$ cat config.mk
export PLATFORM = asap7
export DESIGN_NAME = ld_str_buffer
export DESIGN_NICKNAME = d
export VERILOG_FILES = /design/src/rtl/ld_str_buffer.sv
export SDC_FILE = /design/constraint.sdc
export NUM_CORES = 1
export LEC_CHECK = 0
export BUFFER_PORTS_ARGS = -buffer_cell BUFx4_ASAP7_75t_R
export CORE_MARGIN = 0.5
export CORE_UTILIZATION = 56
export CORNER = BC
export CTS_BUF_LIST = BUFx8_ASAP7_75t_R
export CTS_CLUSTER_SIZE = 30
export DETAILED_ROUTE_END_ITERATION = 10
export PLACE_DENSITY = 0.8
export SYNTH_ARGS = -nofsm -noshare
export SYNTH_HDL_FRONTEND = slang
export SYNTH_SLANG_ARGS = --single-unit
$ cat constraint.sdc
# times in ps, capacitances in fF
create_clock -name clk -period 300 [get_ports clk]
set_input_delay 60 -clock clk [delete_from_list [all_inputs] [get_ports clk]]
set_output_delay 60 -clock clk [all_outputs]
set_load 1 [all_outputs]
$ cat src/rtl/ld_str_buffer.sv
// Multi-entry load/store buffer for the LC-3b Tomasulo core.
// Holds memory ops in program order, snoops the CDB for missing operands,
// issues one access at a time from the head and broadcasts results on the CDB.
//
// state | meaning
// IDLE  | waiting for the head entry to become ready
// MEM   | memory strobe held until dmem_resp
// CDB   | result held on cdb_req until cdb_grant, then the head is popped
module ld_str_buffer #(
   parameter int data_width = 16,
   parameter int tag_width  = 3,
   parameter int DEPTH      = 4
) (
   input  logic                      clk,
   input  logic                      flush,
   input  logic                      WE,
   output logic                      full,
   input  logic [3:0]                opcode_in,
   input  logic [data_width-1:0]     Vbase,
   input  logic [data_width-1:0]     Vsrc,
   input  logic [data_width-1:0]     offset_in,
   input  logic                      Vbase_valid_in,
   input  logic                      Vsrc_valid_in,
   input  logic [tag_width-1:0]      Qbase,
   input  logic [tag_width-1:0]      Qsrc,
   input  logic [tag_width-1:0]      dest,
   input  logic                      cdb_in_valid,
   input  logic [tag_width-1:0]      cdb_in_tag,
   input  logic [data_width-1:0]     cdb_in_data,
   input  logic [tag_width-1:0]      rob_head_tag,
   output logic [data_width-1:0]     dmem_addr,
   output logic                      dmem_read,
   output logic                      dmem_write,
   output logic [data_width-1:0]     dmem_wdata,
   output logic [1:0]                dmem_byte_enable,
   input  logic                      dmem_resp,
   input  logic [data_width-1:0]     dmem_rdata,
   output logic                      cdb_req,
   input  logic                      cdb_grant,
   output logic                      cdb_out_valid,
   output logic [tag_width-1:0]      cdb_out_tag,
   output logic [data_width-1:0]     cdb_out_data,
   output logic [$clog2(DEPTH):0]    count
);

   localparam int PW = $clog2(DEPTH);
   localparam int CW = PW + 1;

   // LC-3b opcode encodings
   localparam logic [3:0] OP_LDB = 4'b0010;
   localparam logic [3:0] OP_STB = 4'b0011;
   localparam logic [3:0] OP_LDR = 4'b0110;
   localparam logic [3:0] OP_STR = 4'b0111;

   typedef enum logic [1:0] {S_IDLE, S_MEM, S_CDB} state_t;

   function automatic logic is_store(input logic [3:0] op);
      return (op == OP_STR) || (op == OP_STB);
   endfunction

   // entry storage
   logic                  r_busy  [DEPTH];
   logic [3:0]            r_op    [DEPTH];
   logic [data_width-1:0] r_off   [DEPTH];
   logic [data_width-1:0] r_vbase [DEPTH];
   logic [data_width-1:0] r_vsrc  [DEPTH];
   logic                  r_vb_ok [DEPTH];
   logic                  r_vs_ok [DEPTH];
   logic [tag_width-1:0]  r_qb    [DEPTH];
   logic [tag_width-1:0]  r_qs    [DEPTH];
   logic [tag_width-1:0]  r_dest  [DEPTH];

   logic [PW-1:0]         r_head;
   logic [PW-1:0]         r_tail;
   logic [CW-1:0]         r_count;

   state_t                r_state;
   logic                  r_dmem_read;
   logic                  r_dmem_write;
   logic [data_width-1:0] r_dmem_addr;
   logic [data_width-1:0] r_dmem_wdata;
   logic [1:0]            r_dmem_be;
   logic                  r_lsb;
   logic                  r_is_ldb;
   logic                  r_is_st;
   logic                  r_cdb_req;
   logic [tag_width-1:0]  r_cdb_tag;
   logic [data_width-1:0] r_cdb_data;

   logic                  w_full;
   logic                  w_alloc;
   logic                  w_pop;
   logic                  w_vb_cap;
   logic                  w_vs_cap;
   logic [3:0]            w_head_op;
   logic                  w_head_st;
   logic                  w_head_ready;
   logic [data_width-1:0] w_raw;
   logic [7:0]            w_hsrc_b;
   logic [7:0]            w_rbyte;

   assign w_full   = (r_count == CW'(DEPTH));
   assign w_alloc  = WE & ~w_full;
   assign w_pop    = r_cdb_req & cdb_grant;

   // operand forwarded from the CDB on the allocation cycle
   assign w_vb_cap = ~Vbase_valid_in & cdb_in_valid & (Qbase == cdb_in_tag);
   assign w_vs_cap = is_store(opcode_in) & ~Vsrc_valid_in & cdb_in_valid & (Qsrc == cdb_in_tag);

   assign w_head_op    = r_op[r_head];
   assign w_head_st    = is_store(w_head_op);
   assign w_head_ready = r_busy[r_head] & r_vb_ok[r_head] &
                         (~w_head_st | (r_vs_ok[r_head] & (r_dest[r_head] == rob_head_tag)));
   assign w_raw        = r_vbase[r_head] + r_off[r_head];
   assign w_hsrc_b     = r_vsrc[r_head][7:0];
   assign w_rbyte      = r_lsb ? dmem_rdata[15:8] : dmem_rdata[7:0];

   assign full             = w_full;
   assign count            = r_count;
   assign dmem_addr        = r_dmem_addr;
   assign dmem_read        = r_dmem_read;
   assign dmem_write       = r_dmem_write;
   assign dmem_wdata       = r_dmem_wdata;
   assign dmem_byte_enable = r_dmem_be;
   assign cdb_req          = r_cdb_req;
   assign cdb_out_valid    = w_pop;
   assign cdb_out_tag      = r_cdb_tag;
   assign cdb_out_data     = r_cdb_data;

   // entry allocation, CDB snooping and release on pop
   always_ff @(posedge clk) begin
      if (flush) begin
         for (int i = 0; i < DEPTH; i++) begin
            r_busy[i]  <= 1'b0;
            r_op[i]    <= '0;
            r_off[i]   <= '0;
            r_vbase[i] <= '0;
            r_vsrc[i]  <= '0;
            r_vb_ok[i] <= 1'b0;
            r_vs_ok[i] <= 1'b0;
            r_qb[i]    <= '0;
            r_qs[i]    <= '0;
            r_dest[i]  <= '0;
         end
      end else begin
         for (int i = 0; i < DEPTH; i++) begin
            if (w_alloc && (PW'(i) == r_tail)) begin
               r_busy[i]  <= 1'b1;
               r_op[i]    <= opcode_in;
               r_off[i]   <= offset_in;
               r_dest[i]  <= dest;
               r_qb[i]    <= Qbase;
               r_qs[i]    <= Qsrc;
               r_vbase[i] <= w_vb_cap ? cdb_in_data : Vbase;
               r_vb_ok[i] <= Vbase_valid_in | w_vb_cap;
               r_vsrc[i]  <= w_vs_cap ? cdb_in_data : Vsrc;
               r_vs_ok[i] <= Vsrc_valid_in | w_vs_cap;
            end else begin
               if (w_pop && (PW'(i) == r_head))
                  r_busy[i] <= 1'b0;
               if (r_busy[i] && cdb_in_valid) begin
                  if (!r_vb_ok[i] && (r_qb[i] == cdb_in_tag)) begin
                     r_vbase[i] <= cdb_in_data;
                     r_vb_ok[i] <= 1'b1;
                  end
                  if (is_store(r_op[i]) && !r_vs_ok[i] && (r_qs[i] == cdb_in_tag)) begin
                     r_vsrc[i]  <= cdb_in_data;
                     r_vs_ok[i] <= 1'b1;
                  end
               end
            end
         end
      end
   end

   // head/tail pointers and occupancy
   always_ff @(posedge clk) begin
      if (flush) begin
         r_head  <= '0;
         r_tail  <= '0;
         r_count <= '0;
      end else begin
         if (w_alloc)
            r_tail <= r_tail + PW'(1);
         if (w_pop)
            r_head <= r_head + PW'(1);
         case ({w_alloc, w_pop})
            2'b10:   r_count <= r_count + CW'(1);
            2'b01:   r_count <= r_count - CW'(1);
            default: r_count <= r_count;
         endcase
      end
   end

   // issue FSM with registered memory and CDB outputs
   always_ff @(posedge clk) begin
      if (flush) begin
         r_state      <= S_IDLE;
         r_dmem_read  <= 1'b0;
         r_dmem_write <= 1'b0;
         r_dmem_addr  <= '0;
         r_dmem_wdata <= '0;
         r_dmem_be    <= 2'b00;
         r_lsb        <= 1'b0;
         r_is_ldb     <= 1'b0;
         r_is_st      <= 1'b0;
         r_cdb_req    <= 1'b0;
         r_cdb_tag    <= '0;
         r_cdb_data   <= '0;
      end else begin
         case (r_state)
            S_IDLE: begin
               if (w_head_ready) begin
                  r_state      <= S_MEM;
                  r_dmem_read  <= ~w_head_st;
                  r_dmem_write <= w_head_st;
                  r_dmem_addr  <= {w_raw[data_width-1:1], 1'b0};
                  if ((w_head_op == OP_LDR) || (w_head_op == OP_STR))
                     r_dmem_be <= 2'b11;
                  else
                     r_dmem_be <= w_raw[0] ? 2'b10 : 2'b01;
                  r_dmem_wdata <= (w_head_op == OP_STB) ? {(data_width/8){w_hsrc_b}}
                                                        : r_vsrc[r_head];
                  r_lsb        <= w_raw[0];
                  r_is_ldb     <= (w_head_op == OP_LDB);
                  r_is_st      <= w_head_st;
                  r_cdb_tag    <= r_dest[r_head];
               end
            end
            S_MEM: begin
               if (dmem_resp) begin
                  r_state      <= S_CDB;
                  r_dmem_read  <= 1'b0;
                  r_dmem_write <= 1'b0;
                  r_cdb_req    <= 1'b1;
                  if (r_is_st)
                     r_cdb_data <= '0;
                  else if (r_is_ldb)
                     r_cdb_data <= {{(data_width-8){w_rbyte[7]}}, w_rbyte};
                  else
                     r_cdb_data <= dmem_rdata;
               end
            end
            S_CDB: begin
               if (cdb_grant) begin
                  r_state   <= S_IDLE;
                  r_cdb_req <= 1'b0;
               end
            end
            default: r_state <= S_IDLE;
         endcase
      end
   end

endmodule

$ cat asap7_excerpts/config.mk
# From asap7/config.mk (excerpt)
# The design's config.mk overrides what is set with ?=.
export DONT_USE_CELLS          = *x1p*_ASAP7* *xp*_ASAP7*
export DONT_USE_CELLS          += SDF* ICG*
export MIN_ROUTING_LAYER       ?= M2
export MIN_CLK_ROUTING_LAYER   ?= M4
export MAX_ROUTING_LAYER       ?= M7
$ cat asap7_excerpts/tech.lef
# From asap7/lef/asap7_tech_1x_201209.lef (excerpt)
LAYER M2
  TYPE ROUTING ;
  DIRECTION HORIZONTAL ;
  WIDTH 0.018 ;
  PITCH 0.045 0.036 ;
END M2
LAYER M3
  TYPE ROUTING ;
  DIRECTION VERTICAL ;
  PITCH 0.036 ;
  WIDTH 0.018 ;
END M3
LAYER M4
  TYPE ROUTING ;
  DIRECTION HORIZONTAL ;
  PITCH 0.048 ;
  WIDTH 0.024 ;
END M4
LAYER M5
  TYPE ROUTING ;
  DIRECTION VERTICAL ;
  PITCH 0.048 ;
  WIDTH 0.024 ;
END M5
LAYER M6
  TYPE ROUTING ;
  DIRECTION HORIZONTAL ;
  PITCH 0.064 ;
  WIDTH 0.032 ;
END M6
LAYER M7
  TYPE ROUTING ;
  DIRECTION VERTICAL ;
  PITCH 0.064 ;
  WIDTH 0.032 ;
  TYPE ROUTING ;
  DIRECTION VERTICAL ;
END M7
# From asap7/lef/asap7sc7p5t_28_R_1x_220121a.lef (excerpt)
SITE asap7sc7p5t
  CLASS CORE ;
  SIZE 0.054 BY 0.270 ;
END asap7sc7p5t
$ cat asap7_excerpts/setRC.tcl
# From asap7/setRC.tcl (excerpt)
# Resistance in kohm and capacitance in fF, per um of wire. Final timing uses extracted values instead.
set_layer_rc -layer M2 -resistance 4.62311E-02 -capacitance 1.84542E-01
set_layer_rc -layer M3 -resistance 3.63251E-02 -capacitance 1.53955E-01
set_layer_rc -layer M4 -resistance 2.03083E-02 -capacitance 1.89434E-01
set_layer_rc -layer M5 -resistance 1.93005E-02 -capacitance 1.71593E-01
set_layer_rc -layer M6 -resistance 1.18619E-02 -capacitance 1.76146E-01
set_layer_rc -layer M7 -resistance 1.25311E-02 -capacitance 1.47030E-01
set_wire_rc -signal -resistance 3.23151E-02 -capacitance 1.73323E-01
set_wire_rc -clock -resistance 5.13971E-02 -capacitance 1.44549E-01
$ cat asap7_excerpts/cells.lib
/* Parts of the Liberty data used for synthesis and timing (excerpt, values as in the source). It
   holds, for a selection of cell families, the type with the most total area after synthesis (run
   1). It also covers part of the worst setup path after layout (run 1). Delay tables are given for
   some arcs of that path. The other tables are samples, cut to their first index points. Units and
   nominal conditions, the same in each file, are given once. Everything else is left out. */
/* asap7/lib/NLDM/asap7sc7p5t_AO_RVT_FF_nldm_211120.lib.gz */
library (asap7sc7p5t_AO_RVT_FF_nldm_211120) {
  delay_model : table_lookup;
  capacitive_load_unit (1,ff);
  leakage_power_unit : "1pW";
  time_unit : "1ps";
  voltage_unit : "1V";
  input_threshold_pct_fall : 50;
  input_threshold_pct_rise : 50;
  nom_temperature : 0;
  nom_voltage : 0.77;
  output_threshold_pct_fall : 50;
  output_threshold_pct_rise : 50;
  slew_lower_threshold_pct_fall : 10;
  slew_lower_threshold_pct_rise : 10;
  slew_upper_threshold_pct_fall : 90;
  slew_upper_threshold_pct_rise : 90;
  operating_conditions (PVT_0P77V_0C) {
    process : 1;
    temperature : 0;
    voltage : 0.77;
  }
  lu_table_template (delay_template_7x7_x1) {
    variable_1 : input_net_transition;
    variable_2 : total_output_net_capacitance;
  }
  cell (AO21x1_ASAP7_75t_R) {
    area : 0.08748;
    leakage_power () {
      value : 82.0151;
    }
    pin (Y) {
      direction : output;
      function : "(A1 * A2) + (B)";
      max_capacitance : 46.08;
      timing () {
        related_pin : "A2";
        timing_sense : positive_unate;
        timing_type : combinational;
        cell_rise (delay_template_7x7_x1) {
          index_1 ("5, 10, 20, 40, 80, 160, 320");
          index_2 ("0.72, 1.44, 2.88, 5.76, 11.52, 23.04, 46.08");
          values ( \
            "12.3905, 14.6609, 18.7278, 26.4243, 41.5564, 71.7318, 132", \
            "13.773, 16.0403, 20.1113, 27.8128, 42.9539, 73.1253, 133.401", \
            "15.9433, 18.2661, 22.3658, 30.0145, 45.1426, 75.31, 135.583", \
            "18.6427, 20.9522, 25.113, 32.9493, 48.1292, 78.3025, 138.572", \
            "22.2918, 24.644, 28.7704, 36.5386, 51.8416, 82.3442, 142.557", \
            "26.7957, 29.3292, 33.5759, 41.3537, 56.4963, 86.8103, 147.537", \
            "31.6977, 34.6586, 39.2014, 47.1008, 62.3716, 92.7601, 153.257" \
          );
        }
      }
    }
    pin (A1) {
      direction : input;
      capacitance : 0.620008;
    }
    pin (A2) {
      direction : input;
      capacitance : 0.634173;
    }
    pin (B) {
      direction : input;
      capacitance : 0.634463;
    }
  }
}
/* asap7/lib/NLDM/asap7sc7p5t_INVBUF_RVT_FF_nldm_220122.lib.gz */
library (asap7sc7p5t_INVBUF_RVT_FF_nldm_211120) {
  lu_table_template (delay_template_7x7_x1) {
    variable_1 : input_net_transition;
    variable_2 : total_output_net_capacitance;
  }
  cell (BUFx6f_ASAP7_75t_R) {
    area : 0.1458;
    pin (Y) {
      direction : output;
      function : "A";
      max_capacitance : 184.32;
      timing () {
        related_pin : "A";
        timing_sense : positive_unate;
        timing_type : combinational;
        cell_fall (delay_template_7x7_x1) {
          index_1 ("5, 10, 20, 40, 80, 160, 320");
          index_2 ("2.88, 5.76, 11.52, 23.04, 46.08, 92.16, 184.32");
          values ( \
            "11.6621, 13.293, 16.0337, 20.8956, 30.1405, 48.369, 84.7359", \
            "13.3651, 14.9841, 17.745, 22.5971, 31.841, 50.0699, 86.4332", \
            "16.4406, 18.0847, 20.795, 25.6444, 34.9128, 53.1437, 89.5148", \
            "20.8547, 22.59, 25.426, 30.38, 39.6808, 57.9089, 94.2168", \
            "27.0463, 28.9333, 31.9833, 37.1106, 46.4456, 64.7215, 101.006", \
            "35.7222, 37.8226, 41.1084, 46.4533, 55.8543, 74.0139, 110.301", \
            "48.2373, 50.5824, 54.2681, 60.1279, 69.7688, 87.9994, 124.265" \
          );
        }
      }
    }
    pin (A) {
      direction : input;
      capacitance : 1.33316;
    }
  }
}
/* asap7/lib/NLDM/asap7sc7p5t_OA_RVT_FF_nldm_211120.lib.gz */
library (asap7sc7p5t_OA_RVT_FF_nldm_211120) {
  lu_table_template (delay_template_7x7_x1) {
    variable_1 : input_net_transition;
    variable_2 : total_output_net_capacitance;
  }
  power_lut_template (power_template_7x7_x1) {
    variable_1 : input_transition_time;
    variable_2 : total_output_net_capacitance;
  }
  cell (OA211x2_ASAP7_75t_R) {
    area : 0.11664;
    leakage_power () {
      value : 109.87;
    }
    pin (Y) {
      direction : output;
      function : "(A1 * B * C) + (A2 * B * C)";
      max_capacitance : 92.16;
      internal_power () {
        related_pin : "C";
        when : "(!A1 * A2 * B)";
        rise_power (power_template_7x7_x1) {
          index_1 ("5, 10, 20");
          index_2 ("1.44, 2.88");
          values ( \
            "0.241871, 0.248194", \
            "0.239628, 0.245737", \
            "0.236844, 0.242005" \
          );
        }
      }
    }
    pin (A1) {
      direction : input;
      capacitance : 0.541166;
    }
    pin (A2) {
      direction : input;
      capacitance : 0.570419;
    }
    pin (B) {
      direction : input;
      capacitance : 0.437017;
    }
    pin (C) {
      direction : input;
      capacitance : 0.447261;
    }
  }
  cell (OA31x2_ASAP7_75t_R) {
    area : 0.2187;
    pin (Y) {
      direction : output;
      function : "(A1 * B1) + (A2 * B1) + (A3 * B1)";
      max_capacitance : 92.16;
      timing () {
        related_pin : "A3";
        timing_sense : positive_unate;
        timing_type : combinational;
        cell_rise (delay_template_7x7_x1) {
          index_1 ("5, 10, 20, 40, 80, 160, 320");
          index_2 ("1.44, 2.88, 5.76, 11.52, 23.04, 46.08, 92.16");
          values ( \
            "18.4112, 21.1719, 25.6701, 33.7745, 49.1873, 79.6632, 140.47", \
            "19.6394, 22.3431, 26.8892, 34.9914, 50.4238, 80.8895, 141.703", \
            "22.4587, 25.1474, 29.6834, 37.7863, 53.2123, 83.6895, 144.502", \
            "26.8276, 29.5638, 34.2378, 42.4194, 57.8266, 88.2905, 149.084", \
            "32.8139, 35.6547, 40.3114, 48.556, 64.0676, 94.7412, 155.465", \
            "41.1337, 44.2029, 49.0589, 57.3058, 72.8448, 103.516, 164.637", \
            "52.8685, 56.3086, 61.6793, 70.2997, 85.9016, 116.49, 177.548" \
          );
        }
      }
    }
    pin (A1) {
      direction : input;
      capacitance : 0.976859;
    }
    pin (A2) {
      direction : input;
      capacitance : 0.981166;
    }
    pin (A3) {
      direction : input;
      capacitance : 1.15869;
    }
    pin (B1) {
      direction : input;
      capacitance : 0.556164;
    }
  }
}
/* asap7/lib/NLDM/asap7sc7p5t_SIMPLE_RVT_FF_nldm_211120.lib.gz */
library (asap7sc7p5t_SIMPLE_RVT_FF_nldm_250407) {
  cell (NAND2x1_ASAP7_75t_R) {
    area : 0.08748;
    cell_leakage_power : 73.0228;
    leakage_power () {
      value : 73.0228;
    }
    pin (Y) {
      direction : output;
      function : "(!A) + (!B)";
      max_capacitance : 46.08;
    }
    pin (A) {
      direction : input;
      capacitance : 1.07898;
    }
    pin (B) {
      direction : input;
      capacitance : 1.08055;
    }
  }
}
/* asap7/lib/NLDM/asap7sc7p5t_SEQ_RVT_FF_nldm_220123.lib */
library (asap7sc7p5t_SEQ_RVT_FF_nldm_220123) {
  power_lut_template (passive_power_template_7x1) {
    variable_1 : input_transition_time;
  }
  cell (DFFHQNx1_ASAP7_75t_R) {
    area : 0.2916;
    leakage_power () {
      value : 150.698;
    }
    pin (QN) {
      direction : output;
      function : "IQN";
      max_capacitance : 46.08;
    }
    pin (CLK) {
      direction : input;
      capacitance : 0.52201;
      internal_power () {
        when : "(!D * !QN)";
        fall_power (passive_power_template_7x1) {
          index_1 ("5, 10");
          values ( \
            "0.729938, 0.724046" \
          );
        }
      }
    }
    pin (D) {
      direction : input;
      capacitance : 0.62135;
    }
    ff (IQN,IQNN) {
      clocked_on : "CLK";
      next_state : "!D";
    }
  }
}
## Cells and area after synthesis (run 1), for the excerpt's cell types

Cells by type:

| cell type | number | area of all instances (um^2) |
|---|---|---|
| DFFHQNx1 | 325 | 94.770 |
| OA211x2 | 217 | 25.311 |
| NAND2x1 | 219 | 19.158 |
| AO21x1 | 185 | 16.184 |
| OA31x2 | 8 | 1.750 |
| BUFx6f | 4 | 0.583 |
| other types (37) | 1137 | 116.990 |
| total | 2095 | 274.746 |

## Slew, load and delay along the final worst setup path (run 1)

Loads are pin plus wire capacitance. Wire resistance can move a delay away from a plain table lookup.

| start of the path | value |
|---|---|
| path type | flip-flop to flip-flop |
| launch clock arrival | 64.3 ps |

Arcs:

| cell type | timing arc | transitions | wire delay to the input (ps) | input transition (ps) | load (fF) | cell delay (ps) | arrival at the output (ps) |
|---|---|---|---|---|---|---|---|
| DFFHQNx3 | CLK to QN | rise to fall | 0.0 | 11.3 | 4.21 | 53.5 | 117.8 |
| BUFx12f | A to Y | fall to fall | 0.3 | 24.7 | 20.04 | 21.0 | 139.2 |
| BUFx6f | A to Y | fall to fall | 2.4 | 16.7 | 19.59 | 18.5 | 160.1 |
| AND2x2 | B to Y | fall to fall | 9.5 | 36.7 | 2.67 | 24.6 | 194.3 |
| AO211x2 | B to Y | fall to fall | 0.3 | 11.2 | 1.74 | 18.8 | 213.4 |
| AO221x2 | B2 to Y | fall to fall | 0.2 | 9.5 | 4.66 | 30.6 | 244.2 |
| AOI22x1 | A1 to Y | fall to rise | 1.1 | 20.6 | 1.59 | 15.9 | 261.2 |
| BUFx3 | A to Y | rise to rise | 0.2 | 19.3 | 3.79 | 18.1 | 279.5 |
| AND3x1 | C to Y | rise to rise | 0.2 | 11.2 | 0.73 | 18.0 | 297.6 |
| AO21x1 | A2 to Y | rise to rise | 0.1 | 9.4 | 2.32 | 18.3 | 316.0 |
| OA21x2 | A1 to Y | rise to rise | 0.1 | 17.4 | 1.44 | 19.3 | 335.4 |
| OA31x2 | A3 to Y | rise to rise | 0.2 | 9.1 | 0.77 | 18.1 | 353.7 |

| at the end point | value |
|---|---|
| data arrival time | 353.8 ps |
| data required time | 355.0 ps |
| path slack | 1.2 ps |

==> results, run 1 <==
- The maximum fanout count along the critical path is 25.
- The period utilization is 99.6%.
- The later pin in the worst-skew pair is clocked with a latency of 66 ps.
- The die is 23.1 µm tall.
- The time the final worst path needs with I/O delays and setup is 299 ps.
- The number of instances in the synthesized netlist is 2,095.
- The layout has 2,326 filler cells.
- The post-synthesis area per instance is 0.131 µm².
- Of all flip-flops after synthesis, the portion carrying an async set or reset was 0%.
- The worst voltage drop across the vdd grid is 8.25 mV.
- The total power draw is 4.11 mW.
- TritonCTS created 40 clock buffers.
- The top cell family by delay on the critical path is compound AO/OA/AOI/OAI gates.
- Max-cap violations in this run came to 0.
- The final core utilization is 63.6%.
- At the end of routability-driven placement, the weighted congestion stood at 0.606.
- The number of nets in the synthesized netlist is 2,203.
- Across all layers, the routed design uses 20,900 vias.
- The netlist uses 43 different library cells.
- The first-pass GRT wire length is 10,100 µm.
- During I/O placement, the number of pins put on the boundary was 168.
- The share of the Yosys chip area taken by registers is 34.5%.
- After detailed routing, the number of remaining DRC violations is 0.
- The synthesized netlist occupies a cell area of 275 µm².
- Power spread over the standard cell area amounts to 13,400 nW/µm².
- The register clock-pin slew on the reported worst setup and hold paths is 11 ps.
- In this run the most critical hold path is launched from flush.
- The residual antenna-violating net count after detailed routing is 0.
- The setup slack of the most critical reg-to-reg path is 1 ps.
- The site row count is 81.
- The H-tree level count is 2.
- For the worst setup path, the data arrival time is 354 ps.
- Once placement completed, the tool counted placed cells totaling 2,369.
- The total of buffers placed on input and output ports is 166.
- The top cell type's share of synthesized area is 34.5%.
- The pre-antenna-repair detailed-routing pass consisted of 4 iterations.
- The critical path contains buffers and inverters numbering 3 combined.
- For this configuration, the core starts out at a cell density of 56.9%.
- The worst reg-to-reg path cell count is 11.
- Among all flip-flop cells after synthesis, the most frequent one is DFFHQNx1_ASAP7_75t_R.
- The aggregate routed wire length is 6590 µm.
- For this run, the number of Yosys warnings is 1.
- The achievable clock frequency is 3.35 GHz.
- The synthesized design contains 325 register bits.
- The endpoint of the lowest-slack register-to-register path is dmem_addr[15]$_SDFFE_PP0P_.
- The capture endpoint of the worst hold path is r_tail[0]$_SDFFE_PP0P_.
- After detailed routing, the average wire length per cell comes to 2.70 µm.
- The number of global-route vias before repair is 18,900.
- For the worst setup path, the data required time is 355 ps.
- On the worst path, the slowest cell contributes a delay of 53 ps.
- The flow ran to the end, and the final reports show no timing, DRC or antenna violations.
- After floorplanning, the core was sized to cover 483 µm².
- The headroom to the max-slew limit is 21.6%.
- For this design the static power due to leakage is 211 nW.
- The number of pins exceeding their max-slew limit in the final report is 0.
- Global routing used 14.6% of the available tracks across all layers.
- The worst setup path is launched from a flop.
- For the pin with the worst max-slew slack, the measured transition is 251 ps.
- The initial DRC count is 602.
- Summed over all nets, the half-perimeter wirelength after detailed placement is 4640 µm.
- For this design, the slowest cell found on the critical path is DFFHQNx3_ASAP7_75t_R.
- Traced cell by cell, the critical path runs through BUFx12f > BUFx6f > AND2x2 > AO211x2 > AO221x2 > AOI22x1 > BUFx3 > AND3x1 > AO21x1 > OA21x2 > OA31x2.
- Global routing finished with a remaining overflow of 0.
- The floorplan step defined a die boundary enclosing 536 µm².
- The final instance count without filler cells is 2,443.
- On the final layout, the worst clock skew is 4.97 ps.
- Relative to the synthesized area, the layout overhead comes to 11.8%.
- The clock root buffer is BUFx8_ASAP7_75t_R.
- The worst hold-check slack is 16.5 ps.
- The post-route netlist has 39.6% of its cells at a drive strength greater than 1.
- The net count of the finished layout is 2,358.
- DFFHQNx1_ASAP7_75t_R takes more of the synthesized area than any other cell.
- The cts-stage hold buffer count is 0.
- The clock net in this run drives a total of 325 sinks.
- The sum of negative setup slack is 0 ps.
- The worst setup path is of the reg2reg kind.
- In the layout the commonest cells are DFFHQNx1_ASAP7_75t_R (323), NAND2x1_ASAP7_75t_R (218), OA211x2_ASAP7_75t_R (217), INVx1_ASAP7_75t_R (196), AO21x1_ASAP7_75t_R (185).
- By area the synthesized netlist is led by DFFHQNx1_ASAP7_75t_R (34%), OA211x2_ASAP7_75t_R (9.2%), NAND2x1_ASAP7_75t_R (7.0%), AO21x1_ASAP7_75t_R (5.9%), AO22x1_ASAP7_75t_R (5.6%).
- TritonCTS built the clock tree.
- Setup repair after global routing could not meet its margin everywhere.
- 0 antenna diodes ended up in the layout.
- The via density per instance is 8.55.
- The commonest non-fill, non-tap cell in the layout is DFFHQNx1_ASAP7_75t_R.
- The width of the die is 23.1 µm.
- STA classifies the critical path endpoint as a flop.
- The number of hold violations in the final report was 0.
- The worst hold path cell count is 2.
- The path type of the worst min-delay path is in2reg.
- The number of setup violations in the final report is 0.
- The largest net degree at the start of global routing is 124.
- The maximum clock path buffer count is 3.
[layer usage]
metal | track usage, % | up-vias | wire, µm
M7 | 0 | - | 0
M1 | - | 7813 | -
M4 | 3.88 | 210 | 841
M3 | 30.0 | 1559 | 3260
M5 | 2.47 | 2 | 162
M2 | 34.8 | 11300 | 2320
M6 | 0 | 2 | 0
[cell usage after synthesis (all sizes together), types with 21 or more instances]
cell type	instances
OA211	217
DFFHQN	325
NAND2	219
AO211	52
AOI211	32
OA21	34
NOR2	76
OR3	38
OR2	31
XNOR2	27
AO21	185
AOI21	28
INV	190
AND3	50
AO32	37
AND2	119
BUF	172
XOR2	21
AO22	117
[worst reg2reg max path, stage delays in order (launching register included)]
cell	delay [ps]
DFFHQNx3_ASAP7_75t_R	53
BUFx12f_ASAP7_75t_R	21
BUFx6f_ASAP7_75t_R	21
AND2x2_ASAP7_75t_R	34
AO211x2_ASAP7_75t_R	19
AO221x2_ASAP7_75t_R	31
AOI22x1_ASAP7_75t_R	17
BUFx3_ASAP7_75t_R	18
AND3x1_ASAP7_75t_R	18
AO21x1_ASAP7_75t_R	18
OA21x2_ASAP7_75t_R	19
OA31x2_ASAP7_75t_R	18
[cells by family (layout without fill, tap and decap cells)]
group	after synthesis	count (layout)	synth area share [%]
adder cells (fa/ha/maj)	8	8	0.409
other	1	1	0.0159
buffers and inverters	362	548	7.98
XOR/XNOR	48	48	2.80
flip-flops	325	325	34.5
AO/OA/AOI/OAI	788	788	36.1
AND/OR/NAND/NOR	563	563	18.2
[power breakdown]
part | internal (mW) | total (mW) | switching, mW
registers | 1.76 | 1.82 | 0.0592
logic | 0.402 | 0.770 | 0.368
clock network | 0.897 | 1.52 | 0.625
[how the worst max path moves through the flow]
| stage | start | endpoint | cells past startpoint | slack, ps |
|---|---|---|---|---|
| 2_1_floorplan | flop | dmem_addr[8]$_SDFFE_PP0P_ | 13 | -11 |
| 3_3_place_gp | flop | dmem_addr[15]$_SDFFE_PP0P_ | 11 | -0.8 |
| 3_5_place_dp | flop | dmem_addr[14]$_SDFFE_PP0P_ | 10 | -8 |
| 4_1_cts | flop | dmem_addr[15]$_SDFFE_PP0P_ | 11 | 0.5 |
| 5_1_grt | flop | dmem_wdata[6]$_SDFFE_PP0P_ | 12 | -5 |
| 6_report | flop | dmem_addr[15]$_SDFFE_PP0P_ | 11 | 1 |
[state kept, by name, summed over array words and instances (netlist names), 3 cells and up, named ones only]
signal	cells
cdb_out_data	16
cdb_out_tag	3
count	3
dmem_addr	15
dmem_wdata	16
r_busy	4
r_dest	12
r_off	64
r_op	16
r_qb	12
r_qs	12
r_vb_ok	4
r_vbase	64
r_vs_ok	4
r_vsrc	64
[layout make-up]
class	instances	area (µm²)	share of cell area, %
clock buffer	59	10.3	3.36
clock inverter	14	0.787	0.256
inverter	190	8.66	2.82
multi-input combinational	1407	158	51.5
sequential	325	94.8	30.9
tap	162	4.72	1.54
tie	1	0.0437	0.0142
timing repair buffer	285	29.5	9.59
[timing repair]
item / 4_1_cts / 5_1_grt
pin swaps: 1 / 3
gates resized for setup: 3 / 15
endpoints found under the setup margin: 2 / 19
setup buffers: 0 / 1
gates cloned: 0 / 0
[stage by stage]
| step | cell area, µm² | setup WS, ps |
|---|---|---|
| after floorplan | 275 | -10.6 |
| after CTS | 306 | 0.451 |
| after detailed placement | 295 | -7.59 |
| after global placement | 295 | -0.812 |
| final | 307 | 1.23 |
| after global routing | 307 | -5.10 |
Power figures use the tool's default switching activity.
==> inputs of run 2 (changes only) <==
--- a/config.mk
+++ b/config.mk
@@ -7,12 +7,13 @@
 export LEC_CHECK = 0
 export BUFFER_PORTS_ARGS = -buffer_cell BUFx4_ASAP7_75t_R
 export CORE_MARGIN = 0.5
-export CORE_UTILIZATION = 56
+export CORE_UTILIZATION = 60
 export CORNER = BC
 export CTS_BUF_LIST = BUFx8_ASAP7_75t_R
 export CTS_CLUSTER_SIZE = 30
 export DETAILED_ROUTE_END_ITERATION = 10
-export PLACE_DENSITY = 0.8
+export PLACE_DENSITY = 0.94
+export REMOVE_ABC_BUFFERS = 1
 export SYNTH_ARGS = -nofsm -noshare
 export SYNTH_HDL_FRONTEND = slang
 export SYNTH_SLANG_ARGS = --single-unit
==> constraint.sdc (replaced) <==
# times in ps, capacitances in fF
create_clock -name clk -period 390 [get_ports clk]
set_input_delay 78 -clock clk [delete_from_list [all_inputs] [get_ports clk]]
set_output_delay 78 -clock clk [all_outputs]
set_load 1 [all_outputs]
==> results, run 2 (synthesis gave the netlist of run 1 again) <==
- The run finished, with violations left.
- The checks that failed: slew limit, setup timing.
- The headroom to the max-slew limit is -81.2%.
- The time the final worst path needs with I/O delays and setup is 431 ps.
- The commonest non-fill, non-tap cell in the layout is DFFHQNx1_ASAP7_75t_R.
- The total track usage is 15.0%.
- The initial DRC count is 545.
- Gates resized during post-CTS repair numbered 0.
- The area enclosed by the die boundary is 502 µm².
- The worst setup path is captured at a flop.
- The final weighted congestion of routability-driven global placement is 0.608.
- Leaving out fill and tap cells, the most frequent cells in the layout are DFFHQNx1_ASAP7_75t_R (323), NAND2x1_ASAP7_75t_R (219), OA211x2_ASAP7_75t_R (217), INVx1_ASAP7_75t_R (198), AO21x1_ASAP7_75t_R (185).
- VDD sags by at most 5.26 mV.
- The period utilization is 111%.
- The CTS tree is built.
- Along the worst path, the maximum fanout reaches 186.
- After clock tree synthesis, the clock-pin slew on the worst setup and hold paths is 12 ps.
- The number of pins exceeding their max-slew limit in the final report is 144.
- The element type at the critical path start is a primary input.
- Timing would allow up to 2.32 GHz.
- After detailed routing, the total wire length is 6490 µm.
- The vias after detailed routing is 20,900.
- The number of fill cells is 2,009.
- For this design the top-level I/O count stands at 168.
- The mean routed wirelength per cell is 2.76 µm.
- The clock tree synthesis step divided the H-tree into 2 levels.
- On the final layout, the worst clock skew is 5.11 ps.
- The ratio of total power to cell area is 9960 nW/µm².
- The clock sink count is 325.
- Detailed placement ended at an HPWL of 4460 µm.
- The area of the core is 455 µm².
- In this run the core area contains 79 standard-cell rows.
- The total number of nets in the final design is 2,278.
- Setup repair after global routing left no endpoint under its margin.
- The minimum setup slack after placement is 40.0 ps.
- Post-CTS timing repair inserted 0 buffers for setup.
- Input and output buffers added on the ports amount to 166.
- The post-layout worst setup margin is -41.3 ps.
- The clock buffer count from CTS is 39.
- In the final layout, the share of cells above drive strength 1 is 36.7%.
- The longest clock path from root to sink contains 3 buffers.
- After global routing the overflow that remains totals 0.
- The number of setup violations in the final report is 50.
- The clock root buffer is BUFx8_ASAP7_75t_R.
- The largest registers in the layout are r_off: 64 flops, r_vbase: 64 flops, r_vsrc: 64 flops.
- Dividing the detail-routed via count by the number of cells gives 8.90.
- Relative to the synthesized area, the layout overhead comes to 7.50%.
- By startpoint and endpoint, the worst setup path is classified as in2reg.
- The number of global-route vias before repair is 19,100.
- The design draws 2.94 mW.
- The antenna cell count is 0.
- After detailed routing, the number of remaining DRC violations is 0.
- The largest net degree at the start of global routing is 187.
- For this configuration, the core starts out at a cell density of 60.4%.
- STA puts the critical path data required time at 449 ps.
- From bottom edge to top edge, the die measures 22.4 µm.
- The number of hold violations in the final report is 0.
- The first-pass GRT wire length is 9820 µm.
- The cts-stage hold buffer count is 0.
- The data arrival time of the critical path is 490 ps.
- Before antenna repair, the detailed router went through 6 iterations.
- The cell leakage power is 195 nW.
- The clock insertion delay at the later pin of the skew report is 66 ps.
- The residual antenna-violating net count after detailed routing is 0.
- The max-capacitance violation count is 0.
- The path type of the worst min-delay path is in2reg.
- For the pin with the worst max-slew slack, the measured transition is 580 ps.
- The width of the die is 22.4 µm.
-- run 2: cell type report --
cell class	count	area [µm²]	share of cell area [%]
Tie cell	1	0.0437	0.0148
Clock inverter	16	0.860	0.291
Sequential cell	325	94.8	32.1
Clock buffer	44	7.70	2.61
Tap cell	158	4.61	1.56
Timing Repair Buffer	206	20.8	7.06
Multi-Input combinational cell	1407	158	53.5
Inverter	190	8.41	2.85
-- run 2: metrics by stage --
stage	utilization, %	area [µm²]	TNS, ps	hold slack [ps]	instances
floorplan	-	261	-87944	38.8	1923
global placement	63.0	287	0	40.8	2287
detailed placement	63.0	287	0	41.6	2287
CTS	64.9	295	0	32.2	2347
global route	64.9	295	0	32.4	2347
finish	64.9	295	-1593	34.5	2347
-- run 2: routing by layer --
metal / global-route usage (%) / routed length [µm] / share of wire, % / vias to the layer above
M4: 4.69 / 1010 / 15 / 267
M6: 0 / 2 / 0.031 / 0
M1: - / - / - / 7641
M5: 3.23 / 209 / 3.2 / 5
M7: 0 / 0 / 0 / -
M3: 32.0 / 3270 / 50 / 2016
M2: 32.9 / 2000 / 31 / 11000
-- run 2: power by group --
part           internal (mW)  total, mW  switching (mW)
combinational          0.291      0.568           0.277
clock                  0.520      0.977           0.457
sequential              1.35       1.40          0.0459
-- run 2: worst paths after layout --
| path | from | endpoint | slack (ps) | cells past startpoint |
|---|---|---|---|---|
| worst max register to register | flop | dmem_wdata[4]$_SDFFE_PP0P_ | 31 | 9 |
| worst min-delay path | flush | dmem_addr[13]$_SDFFE_PP0P_ | 35 | 2 |
| worst max-delay path | flush | r_vbase[1][9]$_SDFFCE_PN0P_ | -41 | 6 |
| worst min register to register | dmem_byte_enable[1]$_SDFFE_PP0P_ | dmem_byte_enable[1]$_SDFFE_PP0P_ | 42 | 1 |
-- run 2: critical path, cell delays in order --
cell                 delay [ps]
BUFx4_ASAP7_75t_R            21
BUFx3_ASAP7_75t_R            28
INVx3_ASAP7_75t_R            12
BUFx6f_ASAP7_75t_R           24
AND2x2_ASAP7_75t_R          102
AO222x2_ASAP7_75t_R          39
